`src/rtl/fetch_if_id_if.sv`:
```
`default_nettype none
// ============================================================================
// Module      : fetch_if_id_if
// Description : Signal bundle between the fetch stage and its neighbours:
//               decode/EX control inputs (stall, branch redirect, halt),
//               the instruction-memory read port and the IF/ID register
//               outputs.
//   master : fetch stage side (drives imem_rd/imem_addr and IF/ID outputs)
//   slave  : environment side (memory, decode, EX)
// Revision    : 1.0 - initial release
// ============================================================================
interface fetch_if_id_if;
  logic        stall;
  logic        branch_taken;
  logic [15:0] branch_target;
  logic        halt_id;
  logic        imem_rd;
  logic [15:0] imem_addr;
  logic [15:0] imem_data;
  logic        imem_ready;
  logic [15:0] instr_id;
  logic [15:0] pc_plus2_id;
  logic        valid_id;
  logic        halted;

  modport master (
    input  stall, branch_taken, branch_target, halt_id, imem_data, imem_ready,
    output imem_rd, imem_addr, instr_id, pc_plus2_id, valid_id, halted
  );

  modport slave (
    output stall, branch_taken, branch_target, halt_id, imem_data, imem_ready,
    input  imem_rd, imem_addr, instr_id, pc_plus2_id, valid_id, halted
  );
endinterface
`default_nettype wire

```
`src/rtl/fetch_if_id.sv`:
```
`default_nettype none
// ============================================================================
// Module      : fetch_if_id
// Description : Instruction fetch stage plus IF/ID pipeline register.
//               Owns the PC, drives a variable-latency instruction memory and
//               presents fetched instructions to decode. Handles decode
//               stalls, EX branch redirects (draining a wrong-path request if
//               one is in flight) and HALT, inserting NOP bubbles as needed.
// Ports       : clk   - system clock, rising edge
//               rst_n - synchronous active-low reset
//               bus   - fetch_if_id_if.master (control inputs, imem port,
//                       IF/ID outputs)
// Revision    : 1.0 - initial release
// ============================================================================
module fetch_if_id #(
  parameter logic [15:0] RESET_PC  = 16'h0000,
  parameter logic [15:0] NOP_INSTR = 16'h0800
) (
  input  wire logic      clk,
  input  wire logic      rst_n,
  fetch_if_id_if.master  bus
);

  localparam logic [1:0] S_FETCH         = 2'd0;
  localparam logic [1:0] S_WAIT          = 2'd1;
  localparam logic [1:0] S_REDIRECT_WAIT = 2'd2;
  localparam logic [1:0] S_HALTED        = 2'd3;

  localparam logic [15:0] c_pc_step = 16'd2;

  logic [1:0]  r_state;
  logic [1:0]  w_state_next;
  logic [15:0] r_pc;
  logic [15:0] r_instr;
  logic [15:0] r_pc_plus2;
  logic        r_valid;
  logic        r_halted;

  logic        w_imem_rd;
  logic        w_take_branch;
  logic        w_set_halt;
  logic        w_accept;
  logic        w_bubble;

  // --------------------------------------------------------------------------
  // State register
  // --------------------------------------------------------------------------
  always_ff @(posedge clk) begin
    if (!rst_n) r_state <= S_FETCH;
    else        r_state <= w_state_next;
  end

  // --------------------------------------------------------------------------
  // Next-state logic; priority branch > stall > halt > normal
  // --------------------------------------------------------------------------
  always_comb begin
    w_state_next = r_state;
    case (r_state)
      S_FETCH, S_WAIT: begin
        if (bus.branch_taken)
          // A request still outstanding on the old path must be drained.
          w_state_next = bus.imem_ready ? S_FETCH : S_REDIRECT_WAIT;
        else if (bus.stall)
          w_state_next = r_state;
        else if (bus.halt_id)
          w_state_next = S_HALTED;
        else
          w_state_next = bus.imem_ready ? S_FETCH : S_WAIT;
      end
      S_REDIRECT_WAIT: begin
        if (bus.branch_taken || bus.stall)
          w_state_next = S_REDIRECT_WAIT;
        else if (bus.halt_id)
          w_state_next = S_HALTED;
        else if (bus.imem_ready)
          w_state_next = S_FETCH;
      end
      S_HALTED: w_state_next = S_HALTED;
      default:  w_state_next = S_FETCH;
    endcase
  end

  // --------------------------------------------------------------------------
  // Output / datapath-control decode
  // --------------------------------------------------------------------------
  always_comb begin
    w_imem_rd     = rst_n && (r_state != S_HALTED);
    w_take_branch = 1'b0;
    w_set_halt    = 1'b0;
    w_accept      = 1'b0;
    w_bubble      = 1'b0;
    if (r_state != S_HALTED) begin
      if (bus.branch_taken) begin
        w_take_branch = 1'b1;
        w_bubble      = 1'b1;
      end else if (!bus.stall) begin
        if (bus.halt_id) begin
          w_set_halt = 1'b1;
          w_bubble   = 1'b1;
        end else if (r_state != S_REDIRECT_WAIT && bus.imem_ready) begin
          w_accept = 1'b1;
        end else begin
          // Waiting on memory or draining a wrong-path read.
          w_bubble = 1'b1;
        end
      end
    end
  end

  // --------------------------------------------------------------------------
  // PC and IF/ID register
  // --------------------------------------------------------------------------
  always_ff @(posedge clk) begin
    if (!rst_n) begin
      r_pc       <= RESET_PC;
      r_instr    <= NOP_INSTR;
      r_pc_plus2 <= 16'h0000;
      r_valid    <= 1'b0;
      r_halted   <= 1'b0;
    end else begin
      if (w_take_branch)
        r_pc <= bus.branch_target;
      else if (w_accept)
        r_pc <= r_pc + c_pc_step;

      if (w_accept) begin
        r_instr    <= bus.imem_data;
        r_pc_plus2 <= r_pc + c_pc_step;
        r_valid    <= 1'b1;
      end else if (w_bubble) begin
        // pc_plus2_id is left untouched by a bubble.
        r_instr <= NOP_INSTR;
        r_valid <= 1'b0;
      end

      if (w_set_halt)
        r_halted <= 1'b1;
    end
  end

  assign bus.imem_rd     = w_imem_rd;
  assign bus.imem_addr   = r_pc;
  assign bus.instr_id    = r_instr;
  assign bus.pc_plus2_id = r_pc_plus2;
  assign bus.valid_id    = r_valid;
  assign bus.halted      = r_halted;

endmodule
`default_nettype wire

```
`src/flat_wrapper.sv`:
```
// flat-port wrapper written by rule: the top's interface ports become plain ports
module fetch_if_id_flat 
#(
  parameter logic [15:0] RESET_PC  = 16'h0000,
  parameter logic [15:0] NOP_INSTR = 16'h0800
)
  (clk, rst_n, bus_stall, bus_branch_taken, bus_branch_target, bus_halt_id, bus_imem_data, bus_imem_ready, bus_imem_rd, bus_imem_addr, bus_instr_id, bus_pc_plus2_id, bus_valid_id, bus_halted);
  fetch_if_id_if bus_i ();
  input  wire logic clk;
  input  wire logic rst_n;
  input wire logic [$bits(bus_i.stall)-1:0] bus_stall;
  input wire logic [$bits(bus_i.branch_taken)-1:0] bus_branch_taken;
  input wire logic [$bits(bus_i.branch_target)-1:0] bus_branch_target;
  input wire logic [$bits(bus_i.halt_id)-1:0] bus_halt_id;
  input wire logic [$bits(bus_i.imem_data)-1:0] bus_imem_data;
  input wire logic [$bits(bus_i.imem_ready)-1:0] bus_imem_ready;
  output wire logic [$bits(bus_i.imem_rd)-1:0] bus_imem_rd;
  output wire logic [$bits(bus_i.imem_addr)-1:0] bus_imem_addr;
  output wire logic [$bits(bus_i.instr_id)-1:0] bus_instr_id;
  output wire logic [$bits(bus_i.pc_plus2_id)-1:0] bus_pc_plus2_id;
  output wire logic [$bits(bus_i.valid_id)-1:0] bus_valid_id;
  output wire logic [$bits(bus_i.halted)-1:0] bus_halted;
  assign bus_i.stall = bus_stall;
  assign bus_i.branch_taken = bus_branch_taken;
  assign bus_i.branch_target = bus_branch_target;
  assign bus_i.halt_id = bus_halt_id;
  assign bus_i.imem_data = bus_imem_data;
  assign bus_i.imem_ready = bus_imem_ready;
  assign bus_imem_rd = bus_i.imem_rd;
  assign bus_imem_addr = bus_i.imem_addr;
  assign bus_instr_id = bus_i.instr_id;
  assign bus_pc_plus2_id = bus_i.pc_plus2_id;
  assign bus_valid_id = bus_i.valid_id;
  assign bus_halted = bus_i.halted;
  fetch_if_id #(.RESET_PC(RESET_PC), .NOP_INSTR(NOP_INSTR)) u_core (.clk(clk), .rst_n(rst_n), .bus(bus_i));
endmodule
```
`config.mk`:
```
export PLATFORM = ihp-sg13g2
export DESIGN_NAME = fetch_if_id_flat
export DESIGN_NICKNAME = d
export VERILOG_FILES = /design/src/rtl/fetch_if_id_if.sv /design/src/rtl/fetch_if_id.sv /design/src/flat_wrapper.sv
export SDC_FILE = /design/constraint.sdc
export NUM_CORES = 1
export LEC_CHECK = 0
export BUFFER_PORTS_ARGS = -buffer_cell sg13g2_buf_2
export CELL_PAD_IN_SITES_DETAIL_PLACEMENT = 2
export CELL_PAD_IN_SITES_GLOBAL_PLACEMENT = 2
export CORE_UTILIZATION = 35
export DETAILED_ROUTE_END_ITERATION = 6
export GPL_TIMING_DRIVEN = 0
export PLACE_DENSITY_LB_ADDON = 0.1
export SYNTH_ARGS = -nofsm -noshare
export SYNTH_HDL_FRONTEND = slang
export SYNTH_SLANG_ARGS = --single-unit
```
`constraint.sdc`:
```
create_clock -name clk -period 2.35 [get_ports clk]
set_input_delay 0.235 -clock clk [delete_from_list [all_inputs] [get_ports clk]]
set_output_delay 0.235 -clock clk [all_outputs]
set_load 0.1 [all_outputs]
```
==> out/metrics.csv, run 1 <==
metric;value;unit
number of CTS-inserted buffers;9;
Final #Nets;476;
DRT iter0 DRCs;123;
Hold Fails Final Rpt;0;
crit path DAT;1700;ps
most used cell along the critical path;buf_1;
Initial Util;35.6;%
Worst Max-Slew Pin Slew;327;ps
crit path capture type;flip-flop;
Final GP Congestion;0.514;
Sw Ratio;21.9;%
PD cells;303;nW/um2
Fmax achieved;624;MHz
GR Overflow Total;0;
buffer depth of the longest clock path;2;
HP Start;bus_branch_target[0];
global-route wire length before repair;20000;um
CTS H-tree lvls;3;
Clock Power Share;19.1;%
Fin Clk Skew;8.28;ps
Critical Path Start;u_core.r_state[1]$_SDFFE_PN0P_;
antenna violations before repair;0;
port bufs;88;
die area;22400;um2
Leak Pwr;442;nW
period utilisation layout;68.2;%
Critical Path, Cell by Cell;nand2_1, and2_1, buf_1, buf_1, buf_1, buf_1, nand2_1, a221oi_1;
clock sink count;52;
cells on worst reg2reg path;8;
max-fanout violation count;0;
setup_tns;0;ps
largest net degree at the start of global routing;9;
FF+latch count, synth;52;
max-cap violations;0;
clock root buffer;buf_4;
final hold slack;168;ps
CP max stage cell;dfrbpq_1;
final non-filler cell total;440;
placed cell areas;5910;um2
filler instances;881;
Setup-failing EPs final;0;
status;finished clean;
CP Class;reg -> reg;
Rows;30;
Worst VDD drop;3000;uV
average size of a mapped cell;17.1;um2
final worst slack;747;ps
cell area after synthesis;4610;um2
TritonCTS clock tree;done;
final core utilization;46.8;%
Seq/Total Area, Yosys;55.2;%
NetSw;0.404;mW
Clock Pin Slew Worst Setup and Hold Paths;50;ps
Die Span Y;150;um
combinational power share;13.4;%
Flop pwr share;67.5;%
die width;150;um
RR Startpoint;u_core.r_state[1]$_SDFFE_PN0P_;
post-synthesis cell type count;26;
fin crit period;1600;ps
fin area;6070;um2
WP data required;2450;ps
CP startpoint kind;flip-flop;
Min-Delay Path Class;in -> reg;
Area Overhead vs Synth;31.5;%
FF-to-FF setup slack;750;ps
CP Max Fanout;8;
Synth Warn #;1;
drt wl/cell;30.1;um
antenna-violating nets left;0;
RR Endpoint;u_core.bus.imem_addr[12]$_SDFFE_PN0P_;
relative slew slack;87.0;%
RSZ-0062 raised after global routing;no;
Power Total;1.84;mW
max-slew violations;0;
tap cells;0;
Int Pwr;1.44;mW
end of the worst hold path;u_core.bus.imem_addr[0]$_SDFFE_PN0P_;
Setup Buffers After CTS;0;
Cells after Synth;270;
Post-Place Setup Slack;616;ps
first-pass iteration count of the detailed router;4;
share of cells above drive strength 1;22.7;%
via count;2452;
CTS resizes;0;
Total GRT Usage;8.30;%
post-cts hold buffer count;0;
Inst Count DP;427;
Cells on Worst Hold Path;3;
ANT cells;0;
DRC viols;0;
Routed WL;13200;um
Clk Latency, worst-skew pair;240;ps
I/O pin count;89;
dpl hpwl;10600;um
CP peak stage delay;250;ps
number of global-route vias before repair;2699;
vias per cell;5.57;
core footprint;13000;um2
[power by group through the flow]
stage,clock [mW],sequential [mW],combinational (mW)
after floorplan,0,1.35,0.0722
after global placement,0,1.26,0.231
after detailed placement,0,1.26,0.245
after CTS,0.370,1.24,0.246
after global routing,0.407,1.24,0.264
final,0.352,1.24,0.246
[Yosys cell counts]
| master | instances | share of area, % |
|---|---|---|
| a21o_1 | 7 | 1.9 |
| a21oi_1 | 21 | 4.1 |
| a221oi_1 | 7 | 2.2 |
| a22oi_1 | 22 | 5.2 |
| and2_1 | 7 | 1.4 |
| and3_1 | 1 | 0.28 |
| and4_1 | 2 | 0.63 |
| buf_1 | 18 | 2.8 |
| buf_2 | 1 | 0.20 |
| dfrbpq_1 | 52 | 55 |
| inv_1 | 3 | 0.35 |
| nand2_1 | 17 | 2.7 |
| nand2b_1 | 4 | 0.79 |
| nand3_1 | 3 | 0.59 |
| nand3b_1 | 2 | 0.55 |
| nand4_1 | 6 | 1.4 |
| nor2_1 | 42 | 6.6 |
| nor2b_1 | 7 | 1.4 |
| nor3_1 | 16 | 3.1 |
| nor4_1 | 2 | 0.47 |
| nor4_2 | 2 | 0.94 |
| o21ai_1 | 13 | 2.6 |
| or4_1 | 1 | 0.31 |
| tiehi | 1 | 0.16 |
| xnor2_1 | 9 | 2.8 |
| xor2_1 | 4 | 1.3 |
[cell type report]
| class | instances | area [um2] | area share [%] |
|---|---|---|---|
| plain buffers | 19 | 140 | 2.30 |
| clock buffers | 9 | 131 | 2.15 |
| clock inverters | 4 | 21.8 | 0.359 |
| inverters | 3 | 16.3 | 0.269 |
| multi-input cells | 195 | 1900 | 31.4 |
| flip-flops and latches | 52 | 2550 | 42.0 |
| tie cells | 52 | 377 | 6.22 |
| repair buffers | 106 | 929 | 15.3 |
[per-layer routing]
| layer | GRT usage (%) | wire (um) |
|---|---|---|
| Metal5 | 0 | 0 |
| Metal2 | 21.4 | 7290 |
| Metal4 | 0.0827 | 248 |
| Metal3 | 12.7 | 5700 |
[worst max-delay path: cells and delay by family, from the launching register on]
kind | cells | cell delay (ps)
AO/OA/AOI/OAI | 1 | 130
flip-flops | 1 | 250
AND/OR/NAND/NOR | 3 | 340
buffers and inverters | 4 | 730
[flip-flops by register name, summed over array words and instances, names as in the netlist]
register                count
u_core.r_state              2
u_core.bus.valid_id         1
u_core.bus.halted           1
u_core.bus.pc_plus2_id     16
u_core.bus.instr_id        16
u_core.bus.imem_addr       16
[cell usage in the layout, fill, tap and decap left out, drive strengths merged, types with 3 or more instances in the layout]
cell type	count
nand3	3
nor4	4
a21o	7
xor2	4
a21oi	21
nand2	17
nor2	42
buf	134
xnor2	9
nand4	6
inv	7
and2	7
nor3	16
a221oi	7
dfrbpq	52
a22oi	22
tiehi	52
o21ai	13
nand2b	4
nor2b	7
[logic make-up after synthesis]
kind of cell,share of synthesized area (%)
compound gates,16.0
flops,55.2
xor+xnor,4.09
other cells,0.157
buf+inv,3.38
simple gates,21.2
[worst max path at each step]
stage | slack, ps | end
after floorplan | 830 | u_core.bus.imem_addr[15]$_SDFFE_PN0P_
after global placement | 940 | u_core.bus.imem_addr[7]$_SDFFE_PN0P_
after detailed placement | 620 | u_core.bus.pc_plus2_id[6]$_SDFFE_PN0P_
after CTS | 730 | u_core.bus.pc_plus2_id[6]$_SDFFE_PN0P_
after global routing | 550 | u_core.bus.imem_addr[7]$_SDFFE_PN0P_
final | 750 | u_core.bus.imem_addr[12]$_SDFFE_PN0P_
No activity file was read; power rests on OpenSTA's default activity.
==> inputs of run 2 (changes only) <==
CORE_UTILIZATION = 33   (was 35)
clock period = 1.56 ns   (was 2.35 ns; I/O delays follow)
==> out/metrics.csv, run 2 (same netlist as run 1, synthesis figures left out) <==
metric;value;unit
clock sink count;52;
TritonCTS clock tree;done;
Setup Buffers After CTS;0;
DRC viols;0;
number of CTS-inserted buffers;9;
Fin Clk Skew;8.60;ps
PD cells;456;nW/um2
Worst Max-Slew Pin Slew;284;ps
ANT cells;0;
die width;153;um
antenna-violating nets left;0;
largest net degree at the start of global routing;9;
Metal3 wire len;5590;um
final non-filler cell total;440;
RSZ-0062 raised after global routing;no;
Setup-failing EPs final;0;
Total GRT Usage;7.85;%
Sequential Area;2550;um2
via count;2429;
Critical Path, Cell by Cell;buf_2, nand4_1, buf_1, nor4_2, nand2_1, or4_1, nand3_1;
CTS H-tree lvls;3;
most frequent cells in the layout;92 x buf_2, 52 x tiehi, 51 x dfrbpq_1;
WP data required;1690;ps
Die Span Y;153;um
tap cells;0;
Clock Pin Slew Worst Setup and Hold Paths;60;ps
post-cts hold buffer count;0;
Final #Nets;476;
relative slew slack;88.7;%
CP Class;reg -> reg;
dpl hpwl;10900;um
Final GP Congestion;0.515;
die area;23500;um2
Initial Util;34.6;%
Min-Delay Path Class;in -> reg;
CP Max Fanout;8;
antenna violations before repair;0;
Metal4 WL;191;um
Inst Count DP;427;
share of cells above drive strength 1;23.9;%
Hold Fails Final Rpt;0;
crit path DAT;1560;ps
Routed WL;13300;um
drt wl/cell;30.2;um
crit path capture type;flip-flop;
filler instances;920;
global-route wire length before repair;20100;um
max-fanout violation count;0;
Post-Place Setup Slack;-8.03;ps
core footprint;13300;um2
DRT iter0 DRCs;89;
fin crit period;1440;ps
max-cap violations;0;
max-slew violations;0;
Clk Latency, worst-skew pair;240;ps
port bufs;88;
number of global-route vias before repair;2661;
clock root buffer;buf_4;
multi-input combinational cell area;1910;um2
status;finished clean;
vias per cell;5.52;
CP startpoint kind;flip-flop;
buffer depth of the longest clock path;2;
GR Overflow Total;0;
Rows;30;
I/O pin count;89;
CP max stage cell;nor4_2;
Worst VDD drop;5600;uV
Leak Pwr;461;nW
CP peak stage delay;270;ps
period utilisation layout;92.3;%
first-pass iteration count of the detailed router;4;
commonest non-fill, non-tap cell in the layout;buf_2;
Metal2 WL;7510;um
final worst slack;121;ps
Area Overhead vs Synth;31.7;%
Fmax achieved;695;MHz
## run 2: changes by cell type in the layout (fill, tap and decap cells not counted)
cell	previous run	this run
dfrbpq_1	52	51
buf_1	36	33
nand2_1	17	16
nand2_2	0	1
buf_2	89	92
dfrbpq_2	0	1
## run 2: layer usage
| metal | GRT usage (%) | share of wire [%] | up-vias |
|---|---|---|---|
| Metal5 | 0 | 0 | - |
| Metal4 | 0 | 1.4 | 0 |
| Metal3 | 11.9 | 42 | 32 |
| Metal2 | 20.6 | 56 | 1107 |
| Metal1 | - | - | 1290 |
## run 2: area by class of cell
| type | instances | share of cell area [%] |
|---|---|---|
| Inverter | 3 | 0.269 |
| Tie cell | 52 | 6.21 |
| Timing Repair Buffer | 106 | 15.4 |
| Clock inverter | 4 | 0.358 |
| Multi-Input combinational cell | 195 | 31.4 |
| Buffer | 19 | 2.30 |
| Clock buffer | 9 | 2.15 |
| Sequential cell | 52 | 42.0 |
## run 2: per-stage QoR
stage	setup TNS [ps]	power [mW]	hold slack, ps	instance area (um2)	util, %
global placement	0	2.25	274	5780	43.4
detailed placement	-12.3	2.27	294	5910	44.3
global route	0	2.88	67.0	6080	45.6
floorplan	0	2.14	243	4980	-
CTS	0	2.80	77.2	6070	45.5
finish	0	2.77	92.6	6080	45.6
## run 2: report_power, final
| part | internal [mW] | switching [mW] |
|---|---|---|
| Sequential | 1.85 | 0.0306 |
| Combinational | 0.100 | 0.269 |
| Clock | 0.221 | 0.305 |
## run 2: repair_timing
item / in CTS / in global routing
setup endpoints to repair: 7 / 31
pin swaps: 0 / 0
resized for setup: 1 / 4
## run 2: worst paths after layout
| check | startpoint | endpoint | slack (ps) | cells after the start |
|---|---|---|---|---|
| max | u_core.bus.imem_addr[1]$_SDFFE_PN0P_ | u_core.bus.imem_addr[15]$_SDFFE_PN0P_ | 120 | 7 |
| min | bus_branch_target[0] | u_core.bus.imem_addr[0]$_SDFFE_PN0P_ | 90 | 3 |
| max reg2reg | u_core.bus.imem_addr[1]$_SDFFE_PN0P_ | u_core.bus.imem_addr[15]$_SDFFE_PN0P_ | 120 | 7 |
| min reg2reg | u_core.bus.pc_plus2_id[11]$_SDFFE_PN0P_ | u_core.bus.pc_plus2_id[11]$_SDFFE_PN0P_ | 310 | 2 |
## run 2: critical path: cells and delay by family, from the launching register on
kind,cells,cell delay (ps)
buffers and inverters,2,340
AND/OR/NAND/NOR,5,780
flip-flops,1,210
